[config.mk]
export PLATFORM = ihp-sg13g2
export DESIGN_NAME = mem_port_arbiter
export DESIGN_NICKNAME = d
export VERILOG_FILES = /design/src/rtl/mem_arb_pkg.sv /design/src/rtl/rr_arb2.sv /design/src/rtl/mem_port_arbiter.sv
export SDC_FILE = /design/constraint.sdc
export NUM_CORES = 1
export LEC_CHECK = 0
export BUFFER_PORTS_ARGS = -buffer_cell sg13g2_buf_2
export CAP_MARGIN = 10
export CORE_ASPECT_RATIO = 0.7
export CORE_MARGIN = 20
export CORE_UTILIZATION = 49
export CTS_CLUSTER_SIZE = 8
export DETAILED_ROUTE_END_ITERATION = 16
export PLACE_DENSITY = 0.82
export SYNTH_ARGS = -nofsm -noshare
export SYNTH_HDL_FRONTEND = slang
export SYNTH_SLANG_ARGS = --single-unit
[constraint.sdc]
create_clock -name clk -period 2.6 [get_ports clk]
set_clock_uncertainty 0.15 [all_clocks]
set_input_delay 0.52 -clock clk [delete_from_list [all_inputs] [get_ports clk]]
set_output_delay 0.52 -clock clk [all_outputs]
set_load 0.005 [all_outputs]
[src/rtl/mem_arb_pkg.sv]
// Shared state encoding, port IDs and read-latency bounds for the cache-port arbiter.
package mem_arb_pkg;

  typedef enum logic [1:0] {
    IDLE   = 2'd0,
    ACCESS = 2'd1,
    WAIT   = 2'd2,
    DONE   = 2'd3
  } arb_state_e;

  localparam logic PORT_P1 = 1'b0;
  localparam logic PORT_P2 = 1'b1;

  localparam int unsigned RD_LAT_MIN = 1;
  localparam int unsigned RD_LAT_MAX = 4;
  // Wide enough to hold RD_LAT_MAX.
  localparam int unsigned CNT_W      = 3;

endpackage

[src/rtl/rr_arb2.sv]
// Two-way round-robin picker; the requester that did not win last time wins a tie.
module rr_arb2
  import mem_arb_pkg::*;
(
  input  logic [1:0] req_i,
  input  logic       last_grant_i,
  output logic       grant_valid_c_o,
  output logic       grant_id_c_o
);

  always_comb begin
    grant_valid_c_o = |req_i;
    grant_id_c_o    = PORT_P1;
    if (req_i == 2'b11) begin
      grant_id_c_o = ~last_grant_i;
    end else if (req_i[1]) begin
      grant_id_c_o = PORT_P2;
    end
  end

endmodule

[src/rtl/mem_port_arbiter.sv]
// Merges two processor request ports onto one cache port with round-robin
// arbitration and a per-port req/ack handshake.
module mem_port_arbiter
  import mem_arb_pkg::*;
#(
  parameter int unsigned DATA_W = 16,
  parameter int unsigned ADDR_W = 16,
  parameter int unsigned RD_LAT = 1
) (
  input  logic              clk,
  input  logic              rst,
  input  logic              p1_req,
  input  logic [ADDR_W-1:0] p1_Addr,
  input  logic [DATA_W-1:0] p1_DataIn,
  input  logic              p1_WE,
  output logic [DATA_W-1:0] p1_DataOut,
  output logic              p1_ack,
  input  logic              p2_req,
  input  logic [ADDR_W-1:0] p2_Addr,
  input  logic [DATA_W-1:0] p2_DataIn,
  input  logic              p2_WE,
  output logic [DATA_W-1:0] p2_DataOut,
  output logic              p2_ack,
  output logic              cache_en,
  output logic [ADDR_W-1:0] cache_Addr,
  output logic [DATA_W-1:0] cache_DataIn,
  output logic              cache_WE,
  input  logic [DATA_W-1:0] cache_DataOut,
  output logic              sel
);

  if (RD_LAT < RD_LAT_MIN || RD_LAT > RD_LAT_MAX) begin : g_rd_lat_check
    $error("mem_port_arbiter: RD_LAT must be within 1..4");
  end

  arb_state_e        state_q, state_d;
  logic [CNT_W-1:0]  cnt_q, cnt_d;
  logic              owner_q, owner_d;
  logic              last_grant_q, last_grant_d;
  logic [ADDR_W-1:0] addr_q, addr_d;
  logic [DATA_W-1:0] wdata_q, wdata_d;
  logic              we_q, we_d;
  logic              cache_en_q, cache_en_d;
  logic              cache_we_q, cache_we_d;
  logic              ack1_q, ack1_d;
  logic              ack2_q, ack2_d;
  logic [DATA_W-1:0] dout1_q, dout1_d;
  logic [DATA_W-1:0] dout2_q, dout2_d;
  logic              grant_valid_c;
  logic              grant_id_c;

  rr_arb2 u_rr_arb2 (
    .req_i           ({p2_req, p1_req}),
    .last_grant_i    (last_grant_q),
    .grant_valid_c_o (grant_valid_c),
    .grant_id_c_o    (grant_id_c)
  );

  always_ff @(posedge clk) begin
    if (rst) begin
      state_q      <= IDLE;
      cnt_q        <= '0;
      owner_q      <= PORT_P1;
      last_grant_q <= PORT_P2;
      addr_q       <= '0;
      wdata_q      <= '0;
      we_q         <= 1'b0;
      cache_en_q   <= 1'b0;
      cache_we_q   <= 1'b0;
      ack1_q       <= 1'b0;
      ack2_q       <= 1'b0;
      dout1_q      <= '0;
      dout2_q      <= '0;
    end else begin
      state_q      <= state_d;
      cnt_q        <= cnt_d;
      owner_q      <= owner_d;
      last_grant_q <= last_grant_d;
      addr_q       <= addr_d;
      wdata_q      <= wdata_d;
      we_q         <= we_d;
      cache_en_q   <= cache_en_d;
      cache_we_q   <= cache_we_d;
      ack1_q       <= ack1_d;
      ack2_q       <= ack2_d;
      dout1_q      <= dout1_d;
      dout2_q      <= dout2_d;
    end
  end

  // Next state; strobes and acks are derived from the next state so they leave a flop.
  always_comb begin
    state_d      = state_q;
    cnt_d        = cnt_q;
    owner_d      = owner_q;
    last_grant_d = last_grant_q;
    addr_d       = addr_q;
    wdata_d      = wdata_q;
    we_d         = we_q;
    dout1_d      = dout1_q;
    dout2_d      = dout2_q;

    case (state_q)
      IDLE: begin
        if (grant_valid_c) begin
          owner_d = grant_id_c;
          addr_d  = (grant_id_c == PORT_P2) ? p2_Addr   : p1_Addr;
          wdata_d = (grant_id_c == PORT_P2) ? p2_DataIn : p1_DataIn;
          we_d    = (grant_id_c == PORT_P2) ? p2_WE     : p1_WE;
          state_d = ACCESS;
        end
      end
      ACCESS: begin
        if (we_q) begin
          state_d = DONE;
        end else begin
          cnt_d   = CNT_W'(RD_LAT);
          state_d = WAIT;
        end
      end
      WAIT: begin
        if (cnt_q == CNT_W'(1)) begin
          if (owner_q == PORT_P2) begin
            dout2_d = cache_DataOut;
          end else begin
            dout1_d = cache_DataOut;
          end
          state_d = DONE;
        end else begin
          cnt_d = cnt_q - CNT_W'(1);
        end
      end
      DONE: begin
        last_grant_d = owner_q;
        state_d      = IDLE;
      end
      default: state_d = IDLE;
    endcase

    cache_en_d = (state_d == ACCESS);
    cache_we_d = (state_d == ACCESS) && we_d;
    ack1_d     = (state_d == DONE) && (owner_d == PORT_P1);
    ack2_d     = (state_d == DONE) && (owner_d == PORT_P2);
  end

  assign cache_en     = cache_en_q;
  assign cache_WE     = cache_we_q;
  assign cache_Addr   = addr_q;
  assign cache_DataIn = wdata_q;
  assign p1_ack       = ack1_q;
  assign p2_ack       = ack2_q;
  assign p1_DataOut   = dout1_q;
  assign p2_DataOut   = dout2_q;
  assign sel          = owner_q;

endmodule

[ihp-sg13g2_excerpts/config.mk]
# From ihp-sg13g2/config.mk (excerpt)
# A value set with ?= is a default, which the design's own settings replace.
export DONT_USE_CELLS += \
sg13g2_lgcp_1 \
sg13g2_sighold \
sg13g2_slgcp_1 \
sg13g2_dfrbp_2
export MIN_ROUTING_LAYER    ?= Metal2
export MAX_ROUTING_LAYER    ?= Metal5
[ihp-sg13g2_excerpts/tech.lef]
# From ihp-sg13g2/lef/sg13g2_tech.lef (excerpt)
LAYER Metal2
  TYPE ROUTING ;
  DIRECTION VERTICAL ;
  PITCH 0.48 ;
  WIDTH 0.20 ;
END Metal2
LAYER Metal3
  TYPE ROUTING ;
  DIRECTION HORIZONTAL ;
  PITCH 0.42 ;
  WIDTH 0.20 ;
END Metal3
LAYER Metal4
  TYPE ROUTING ;
  DIRECTION VERTICAL ;
  PITCH 0.48 ;
  WIDTH 0.20 ;
END Metal4
LAYER Metal5
  TYPE ROUTING ;
  DIRECTION HORIZONTAL ;
  PITCH 0.42 ;
  WIDTH 0.20 ;
END Metal5
# From ihp-sg13g2/lef/sg13g2_stdcell.lef (excerpt)
SITE CoreSite
  CLASS CORE ;
  SIZE 0.48 BY 3.78 ;
END CoreSite
[ihp-sg13g2_excerpts/setRC.tcl]
# From ihp-sg13g2/setRC.tcl (excerpt)
# kohm/um and pF/um, for estimates until the routed wires are extracted.
set_layer_rc -layer Metal2 -resistance 2.53519E-03 -capacitance 1.69121E-04
set_layer_rc -layer Metal3 -resistance 1.54329E-03 -capacitance 1.82832E-04
set_layer_rc -layer Metal4 -resistance 6.31424E-04 -capacitance 1.66454E-04
set_layer_rc -layer Metal5 -resistance 6.84051E-04 -capacitance 8.57431E-05
set_wire_rc -signal -resistance 2.07259E-03 -capacitance 1.73072E-04
set_wire_rc -clock -resistance 2.48603E-03 -capacitance 1.44812E-04
[ihp-sg13g2_excerpts/cells.lib]
/* Excerpt of the cell library that the flow read, with its values unchanged. It holds, for a
   selection of cell families, the type with the most instances after synthesis of run 1. It also
   covers part of the worst setup path after synthesis of run 1. Some of that path's arcs have their
   delay table, with only the index points near the path's slews and loads. Of an arc's conditions,
   only those that set its delay on the path are kept. Other cells, attributes and tables are
   omitted. */
/* ihp-sg13g2/lib/sg13g2_stdcell_typ_1p20V_25C.lib */
library (sg13g2_stdcell_typ_1p20V_25C) {
  delay_model : table_lookup;
  capacitive_load_unit (1,pf);
  leakage_power_unit : "1pW";
  time_unit : "1ns";
  voltage_unit : "1V";
  nom_temperature : 25;
  nom_voltage : 1.2;
  operating_conditions (sg13g2_stdcell_typ_1p20V_25C) {
    process : 1;
    temperature : 25;
    voltage : 1.2;
  }
  lu_table_template (TIMING_DELAY_7x7ds1) {
    variable_1 : input_net_transition;
    variable_2 : total_output_net_capacitance;
  }
  cell (sg13g2_a21oi_1) {
    area : 9.072;
    cell_leakage_power : 114.477;
    pin (Y) {
      direction : "output";
      function : "!((A1*A2)+B1)";
      timing () {
        related_pin : "B1";
        timing_sense : negative_unate;
        timing_type : combinational;
        when : "(A1 * !A2)";
        cell_rise (TIMING_DELAY_7x7ds1) {
          index_1 ("0.0186, 0.0966");
          index_2 ("0.001, 0.0234");
          values ( \
            "0.0442518, 0.177882", \
            "0.0714742, 0.213119" \
          );
        }
      }
    }
    pin (A1) {
      direction : "input";
      capacitance : 0.00301392;
    }
    pin (A2) {
      direction : "input";
      capacitance : 0.00304949;
    }
    pin (B1) {
      direction : "input";
      capacitance : 0.00287829;
    }
  }
  cell (sg13g2_buf_1) {
    area : 7.2576;
    cell_leakage_power : 110.317;
    pin (X) {
      direction : "output";
      function : "A";
      timing () {
        related_pin : "A";
        timing_sense : positive_unate;
        timing_type : combinational;
        cell_rise (TIMING_DELAY_7x7ds1) {
          index_1 ("0.0186, 0.0966");
          index_2 ("0.001, 0.0234, 0.039");
          values ( \
            "0.0497009, 0.115315, 0.158891", \
            "0.0829743, 0.149228, 0.192875" \
          );
        }
      }
    }
    pin (A) {
      direction : "input";
      capacitance : 0.00226339;
    }
  }
  cell (sg13g2_buf_2) {
    area : 9.072;
    pin (X) {
      direction : "output";
      function : "A";
      timing () {
        related_pin : "A";
        timing_sense : positive_unate;
        timing_type : combinational;
        cell_rise (TIMING_DELAY_7x7ds1) {
          index_1 ("0.0186, 0.0966");
          index_2 ("0.001, 0.0468, 0.078");
          values ( \
            "0.0560683, 0.126202, 0.169967", \
            "0.0935084, 0.164723, 0.20844" \
          );
        }
      }
    }
    pin (A) {
      direction : "input";
      capacitance : 0.00261926;
    }
  }
  cell (sg13g2_dfrbpq_1) {
    area : 48.9888;
    cell_leakage_power : 510.516;
    pin (Q) {
      direction : "output";
      function : "IQ";
    }
    pin (CLK) {
      direction : "input";
      capacitance : 0.00276968;
    }
    pin (D) {
      direction : "input";
      capacitance : 0.00141962;
    }
    pin (RESET_B) {
      direction : "input";
      capacitance : 0.00508666;
    }
    ff (IQ,IQN) {
      clear : "RESET_B'";
      clocked_on : "CLK";
      next_state : "D";
    }
  }
  cell (sg13g2_nand2_1) {
    area : 7.2576;
    cell_leakage_power : 81.2456;
    pin (Y) {
      direction : "output";
      function : "!(A*B)";
    }
    pin (A) {
      direction : "input";
      capacitance : 0.00288593;
    }
    pin (B) {
      direction : "input";
      capacitance : 0.00297812;
    }
  }
  cell (sg13g2_nor2_1) {
    area : 7.2576;
    pin (Y) {
      direction : "output";
      function : "!(A+B)";
      timing () {
        related_pin : "B";
        timing_sense : negative_unate;
        timing_type : combinational;
        cell_rise (TIMING_DELAY_7x7ds1) {
          index_1 ("0.0186, 0.0966");
          index_2 ("0.001, 0.0234");
          values ( \
            "0.0354437, 0.167884", \
            "0.0583183, 0.203188" \
          );
        }
        cell_fall (TIMING_DELAY_7x7ds1) {
          index_1 ("0.0186, 0.0966");
          index_2 ("0.001, 0.0234");
          values ( \
            "0.0219387, 0.0737406", \
            "0.0431965, 0.119781" \
          );
        }
      }
    }
    pin (A) {
      direction : "input";
      capacitance : 0.00304068;
    }
    pin (B) {
      direction : "input";
      capacitance : 0.00291906;
    }
  }
  cell (sg13g2_o21ai_1) {
    area : 9.072;
    cell_leakage_power : 126.64;
    pin (Y) {
      direction : "output";
      function : "!((A1+A2)*B1)";
      timing () {
        related_pin : "A2";
        timing_sense : negative_unate;
        timing_type : combinational;
        cell_fall (TIMING_DELAY_7x7ds1) {
          index_1 ("0.0186, 0.0966, 0.174");
          index_2 ("0.001, 0.0234, 0.039");
          values ( \
            "0.0393224, 0.133673, 0.19786", \
            "0.0625656, 0.168741, 0.233757", \
            "0.0752713, 0.197652, 0.26575" \
          );
        }
      }
    }
    pin (A1) {
      direction : "input";
      capacitance : 0.00337155;
    }
    pin (A2) {
      direction : "input";
      capacitance : 0.0033406;
    }
    pin (B1) {
      direction : "input";
      capacitance : 0.00320963;
    }
  }
}
Use of the excerpt's cells after synthesis of run 1
instances and area
  cell              number  total area (µm²)
  dfrbpq_1          76      3723.1
  o21ai_1           70      635.0
  a21oi_1           51      462.7
  nand2_1           49      355.6
  buf_1             28      203.2
  nor2_1            9       65.3
  buf_2             2       18.1
  other types (19)  108     1339.0
  total             393     6802.1

Slew, load and delay along the worst setup path after synthesis of run 1
Ideal clock, no wire load.

start of the path
  path kind = input -> register
  input arrival = 0.5200 ns

arcs
  cell     arc    transitions  input slew (ns)  fanout  load (pF)  cell delay (ns)  output arrival (ns)
  buf_2    A->X   rise->rise   0.0000           9       0.0241     0.0824           0.6024
  nor2_1   B->Y   rise->fall   0.0594           2       0.0051     0.0448           0.6472
  nor2_1   B->Y   fall->rise   0.0309           3       0.0072     0.0766           0.7237
  buf_2    A->X   rise->rise   0.0795           10      0.0303     0.1308           0.8545
  buf_1    A->X   rise->rise   0.0733           10      0.0336     0.1678           1.0222
  o21ai_1  A2->Y  rise->fall   0.1452           1       0.0028     0.0799           1.1022
  a21oi_1  B1->Y  fall->rise   0.0502           1       0.0014     0.0578           1.1600

at the end point
  data arrival time = 1.1600 ns
  data required time = 2.3264 ns
  setup slack = 1.1664 ns

==> results of run 1 <==
-- through the flow --
stage                     util (%)  power, mW  instances
final                         71.7       3.41        655
after global routing          71.7       3.52        655
after CTS                     71.7       3.43        655
after detailed placement      65.9       2.12        634
after global placement        65.9       2.10        634
after floorplan                  -       1.95        468
-- placed cells by master (no fill, tap or decap), drive strengths merged, types with 5 or more instances in the layout --
cell,n
a21oi,71
buf,216
dfrbpq,76
inv,8
nand2,69
nand2b,5
nand3b,33
nor2,9
nor2b,7
o21ai,70
tiehi,76
-- critical path, cell delays in order, from the launching register on --
cell and delay (ns):
sg13g2_dfrbpq_1 0.21, sg13g2_nand2b_2 0.17, sg13g2_nor4_2 0.25, sg13g2_buf_1 0.22
sg13g2_buf_1 0.27, sg13g2_nand2_2 0.10, sg13g2_a21oi_2 0.06
-- cells in the mapped netlist --
| master | n | area [um2] |
|---|---|---|
| sg13g2_and2_1 | 2 | 18.1 |
| sg13g2_or2_1 | 1 | 9.07 |
| sg13g2_buf_2 | 2 | 18.1 |
| sg13g2_nor2b_1 | 7 | 63.5 |
| sg13g2_nand3_1 | 3 | 27.2 |
| sg13g2_tiehi | 1 | 7.26 |
| sg13g2_nand2b_1 | 4 | 36.3 |
| sg13g2_a221oi_1 | 1 | 14.5 |
| sg13g2_nand2_2 | 20 | 218 |
| sg13g2_inv_1 | 4 | 21.8 |
| sg13g2_nor2_1 | 9 | 65.3 |
| sg13g2_and3_1 | 1 | 12.7 |
| sg13g2_dfrbpq_1 | 76 | 3720 |
| sg13g2_nand2b_2 | 1 | 14.5 |
| sg13g2_a21oi_1 | 51 | 463 |
| sg13g2_nand3b_1 | 33 | 419 |
| sg13g2_o21ai_1 | 70 | 635 |
| sg13g2_buf_16 | 1 | 45.4 |
| sg13g2_a21oi_2 | 20 | 290 |
| sg13g2_buf_8 | 2 | 47.2 |
| sg13g2_nor4_2 | 2 | 43.5 |
| sg13g2_nand4_1 | 2 | 21.8 |
| sg13g2_nor3_1 | 2 | 18.1 |
| sg13g2_nand2_1 | 49 | 356 |
| sg13g2_buf_1 | 28 | 203 |
| sg13g2_a22oi_1 | 1 | 10.8 |
-- routing by layer --
| metal | vias up | global-route usage, % |
|---|---|---|
| Metal3 | 48 | 12.9 |
| Metal2 | 1577 | 23.6 |
| Metal5 | - | 0 |
| Metal1 | 1865 | - |
| Metal4 | 0 | 0.0722 |
-- final timing paths --
check / from / end / cells after the start
max: state_q[0] / p1_DataOut[14] / 6
min: p1_DataOut[2] / p1_DataOut[2] / 2
max reg2reg: state_q[0] / p1_DataOut[14] / 6
min reg2reg: p1_DataOut[2] / p1_DataOut[2] / 2
-- flip-flops by register name (all words and copies together), names as in the netlist, 2 cells and up --
signal	flops
cnt_q	3
p2_DataOut	16
cache_DataIn	16
cache_Addr	16
state_q	2
p1_DataOut	16
-- area by class of cell --
type                       instances  area (um2)
clock buffer                      17         749
fill                             637        3760
tie                               76         552
multi-input combinational        279        2740
inverter                           4        21.8
clock inverter                     4        21.8
timing repair buffer             199        1730
sequential                        76        3720
-- cell families after synthesis --
group	synth area share [%]
buffers and inverters	4.93
DFF	54.7
and+or+nand+nor	19.4
other	0.107
AOI/OAI and AO/OA	20.8
-- power by group --
group	total (mW)	internal, mW	switching (mW)
Clock	1.30	0.923	0.381
Sequential	1.75	1.71	0.0415
Combinational	0.351	0.157	0.194
==> metrics.md, run 1 <==
| Metric | Value |
|---|---|
| Violations in the final reports | fanout limit |
| Worst-Skew Late Latency | 0.29 ns |
| Number of global-route vias before repair | 3,667 |
| Die span in y | 139 um |
| Floorplan die area | 25,100 um2 |
| Pin count of the biggest net entering global routing | 17 |
| Detail-routed via count per cell | about 5.3 |
| Nets | 739 |
| ANT cells | 0 |
| Metal3 wire length | 6550 um |
| DRC violation count after routing | 0 |
| Slack of the worst reg-to-reg path | 1.04 ns |
| Max Clock Freq | 640 MHz |
| Std-Cell Rows | 25 |
| Slack of the critical path | just over 1 ns |
| Count of port buffers added during placement | 154 |
| Max-slew violation count | 0 |
| Clock tree from TritonCTS | done |
| Average wire length per cell after detail routing | 24.8 um |
| Die Width | 181 um |
| Nature of the critical path startpoint | register |
| Post-synthesis register bit count | 76 |
| Worst-case vdd ir drop | 5220 uV |
| Count of endpoints failing setup in the final report | 0 |
| CTS clk-pin slew, worst paths | 0.03 ns |
| Ratio of final minimum period to clock period | 60.1% |
| Count of vias placed by the detailed router | 3,490 |
| Iteration count of the initial detailed-routing pass | 4 |
| Number of buffers created by CTS | 17 |
| Netlist area before placement | 6800 um2 |
| Outcome | finished with violations |
| CTS resizes | 0 |
| Transition time at the pin with the least slew margin | ~0.27 ns |
| Critical path capture point type | register |
| Data arrival time at the worst-slack endpoint | 1.57 ns |
| Max transition margin | 89.1% |
| Final-report hold violation count | 0 |
| Number of tap cells inserted | 0 |
| Layout Cell Area excl Fill | roughly 9500 um2 |
| Leakage power total | 297 nW |
| Post-route setup TNS | 0 ns |
| Cells after synthesis | 393 |
| Antenna Violating Nets Remaining | 0 |
| Initial standard-cell utilization of the core | 51.2% |
| Sequential area share after synthesis | 54.7% |
| Number of antenna violations at the first check in global routing | 0 |
| Final min period | 1.56 ns |
| Maximum level of the CTS H-tree | 4 |
| Global router's overall resource usage | 8.80% |
| Number of DRC markers after the initial detailed-route iteration | 144 |
| CTS Hold Bufs | 0 |
| Area growth from synthesis to layout | 40.1% |
| Routability Congestion | 0.600 |
| Largest fanout on the critical path | 8 |
| I/O pin cnt | 155 |
| Critical Path RT | 2.61 ns |
| Setup repair bufs after CTS | 0 |
| Count of distinct cell types in the synthesized netlist | 26 |
| Mean Syn Cell Area | between 15 and 20 um2 |
| Total routed wire length on the Metal2 layer | 9530 um |
| Layout cell share with drive strength beyond 1 | 32.8% |
| Dpl hpwl | 13,600 um |
| Total number of clock tree sinks | 76 |
| Fin Hold WS | 0.149 ns |
| Max-fanout violation count | 1 |
| Global-route wire length before repair | about 25,000 um |
| Length of routed Metal4 wiring | 190 um |
| Min-delay worst type | reg2reg |
| Count of max-cap constraint violations | 0 |
| Largest buffer count on any clock path | 2 |
| Area post-placement | 8760 um2 |
| Unrepaired setup endpoints after global routing | no |
| Type of the worst setup path | reg2reg |
| Total overflow reported by the global router | 0 |
| Areal power density over the cells | about 360 nW/um2 |
| Aggregate routed wire length | 16,300 um |
| Area of the core | ~13,000 um2 |
| Highest signal layer in the routed design | Metal4 |
| Warning count from the yosys run | 1 |
| Placement-stage worst setup slack | about 0.84 ns |
| CTS Root Cell | sg13g2_buf_8 |
Note: power is estimated with default switching activity, not from simulation.
==> run 2, diff against run 1 <==
CORE_UTILIZATION = 46   (was 49)
PLACE_DENSITY = 0.81   (was 0.82)
clock period = 1.4 ns   (was 2.6 ns; I/O delays follow)
==> run 2 against run 1 <==
Net effect:
- the run still ends with fanout limit unresolved
- final cell count up 2.7%
- combinational power increased by 100%
- clock power is 87% higher
- via count grew 4.1%
- critical path depth shrank 1
- worst hold slack got worse by 0.13 ns
- sequential share of layout area decreased by 0.92 points
- total power rose by 87%
- fmax grew 20%
- routed wire length rose by 4.2%
- global-route usage is 0.19 points lower
- count of clock-buffer cells in the layout unchanged
- critical endpoint is now p1_DataOut[9]
- largest cell class unchanged
==> metrics.md, run 2 (synthesized netlist as in run 1, its figures left out) <==
| Metric | Value |
|---|---|
| Leakage power total | 349 nW |
| Final-report hold violation count | 0 |
| Global-route wire length before repair | between 20,000 and 30,000 um |
| Critical path capture point type | register |
| Post-route setup TNS | 0 ns |
| Detail-routed via count per cell | 5.40 |
| CTS Root Cell | sg13g2_buf_8 |
| Layout Cell Area excl Fill | 9760 um2 |
| Violations in the final reports | fanout limit |
| Number of tap cells inserted | 0 |
| Routability Congestion | 0.564 |
| Global router's overall resource usage | 8.61% |
| Max-fanout violation count | 1 |
| Worst-Skew Late Latency | 0.29 ns |
| Cell-by-cell trace of the critical path | nand2b_1 > nor4_2 > buf_4 > nand2_2 > a21oi_2 |
| Total routed wire length on the Metal2 layer | 9670 um |
| DRC violation count after routing | 0 |
| Metal3 wire length | 6640 um |
| Area taken by multi-input logic gates | 2740 um2 |
| Critical Path RT | 1.40 ns |
| FF+latch area | 3720 um2 |
| Count of endpoints failing setup in the final report | 0 |
| Dpl hpwl | 13,900 um |
| CTS resizes | 0 |
| Fin Hold WS | 0.0206 ns |
| CTS clk-pin slew, worst paths | around 0.030 ns |
| ANT cells | 0 |
| Max Clock Freq | approximately 760 MHz |
| Number of antenna violations at the first check in global routing | 0 |
| CP max-delay cell | sg13g2_nor4_2 |
| Largest fanout on the critical path | 8 |
| Count of vias placed by the detailed router | 3,632 |
| Nets | 757 |
| Number of buffers created by CTS | 17 |
| Total number of clock tree sinks | 76 |
| Nature of the critical path startpoint | register |
| Max transition margin | 88.6% |
| Die Width | between 150 and 200 um |
| Aggregate routed wire length | 17,000 um |
| Iteration count of the initial detailed-routing pass | 4 |
| Number of global-route vias before repair | 3,698 |
| Area post-placement | about 8900 um2 |
| Antenna Violating Nets Remaining | 0 |
| Pin count of the biggest net entering global routing | 17 |
| Unrepaired setup endpoints after global routing | no |
| Std-Cell Rows | 26 |
| Most frequent standard cell in the layout excluding fill and tap cells | sg13g2_buf_2 |
| Slack of the worst reg-to-reg path | 0.09 ns |
| Areal power density over the cells | between 600 and 700 nW/um2 |
| Final min period | 1.31 ns |
| Slack of the critical path | 0.0926 ns |
| Ratio of final minimum period to clock period | 93.4% |
| Max-slew violation count | 0 |
| Area growth from synthesis to layout | 43.5% |
| Worst-case vdd ir drop | 12,700 uV |
| Count of port buffers added during placement | 154 |
| Floorplan die area | 26,300 um2 |
| Initial standard-cell utilization of the core | between 40% and 50% |
| Length of routed Metal4 wiring | 647 um |
| Count of max-cap constraint violations | 0 |
| Number of DRC markers after the initial detailed-route iteration | ~210 |
| Highest-count cells in the layout ignoring fill and taps | 164 x sg13g2_buf_2, 76 x sg13g2_dfrbpq_1, 76 x sg13g2_tiehi |
| Average wire length per cell after detail routing | between 20 and 30 um |
| Fill count | 704 |
| Data arrival time at the worst-slack endpoint | 1.31 ns |
| Layout cell share with drive strength beyond 1 | 33.9% |
| Maximum level of the CTS H-tree | 4 |
| Area of the core | 14,200 um2 |
| Clock tree from TritonCTS | done |
| Outcome | finished with violations |
| Min-delay worst type | in2reg |
| I/O pin cnt | 155 |
| Die span in y | 142 um |
| Transition time at the pin with the least slew margin | roughly 0.29 ns |
| Placement-stage worst setup slack | between 0.07 and 0.08 ns |
| Slowest cell delay on critical path | 0.26 ns |
| Largest buffer count on any clock path | 2 |
| Total overflow reported by the global router | 0 |
| Type of the worst setup path | reg2reg |
run 2: changes by cell type in the layout (fill, tap and decap cells not counted), sizes merged:
cell / change
buf: +14
dlygate4sd3: +4
run 2: metrics by stage:
stage | utilization (%) | instances | power [mW]
2_1_floorplan | - | 468 | 3.62
3_3_place_gp | 62.5 | 646 | 3.94
3_5_place_dp | 62.5 | 646 | 3.97
4_1_cts | 67.9 | 667 | 6.42
5_1_grt | 68.5 | 673 | 6.59
6_report | 68.5 | 673 | 6.39
run 2: repair_timing:
| item | in CTS | in global routing |
|---|---|---|
| endpoints found under the setup margin | 0 | 6 |
| hold buffers | 0 | 4 |
| endpoints found under the hold margin | 0 | 5 |
| setup buffers | 0 | 2 |
run 2: path summary, 6_finish.rpt:
| path | start | end | cells after the start |
|---|---|---|---|
| setup / recovery | cnt_q[0] | p1_DataOut[9] | 5 |
| hold / removal | cache_DataOut[1] | p1_DataOut[1] | 3 |
| setup reg to reg | cnt_q[0] | p1_DataOut[9] | 5 |
| hold reg to reg | p1_DataOut[4] | p1_DataOut[4] | 2 |
run 2: report_power, final:
group          switching [mW]  internal, mW
logic                   0.379         0.323
registers              0.0759          3.18
clock network           0.719          1.71
total                    1.17          5.22
run 2: worst max-delay path: cells and delay by family (launching register included):
kind | cells | cell delay [ns]
compound gates | 1 | 0.06
buf+inv | 1 | 0.23
flops | 1 | 0.24
simple gates | 3 | 0.49
run 2: area by class of cell:
cell class                      instances  share of cell area [%]
Tie cell                               76                    5.65
Inverter                                4                   0.223
Clock inverter                          4                   0.223
Clock buffer                           17                    7.68
Timing Repair Buffer                  217                    20.0
Sequential cell                        76                    38.1
Multi-Input combinational cell        279                    28.0
run 2: routing by layer:
layer	vias to the layer above	GRT usage, %	share of wire [%]
Metal3	112	12.1	39
Metal5	-	0	0
Metal4	0	0.140	3.8
Metal2	1615	23.6	57
Metal1	1905	-	-
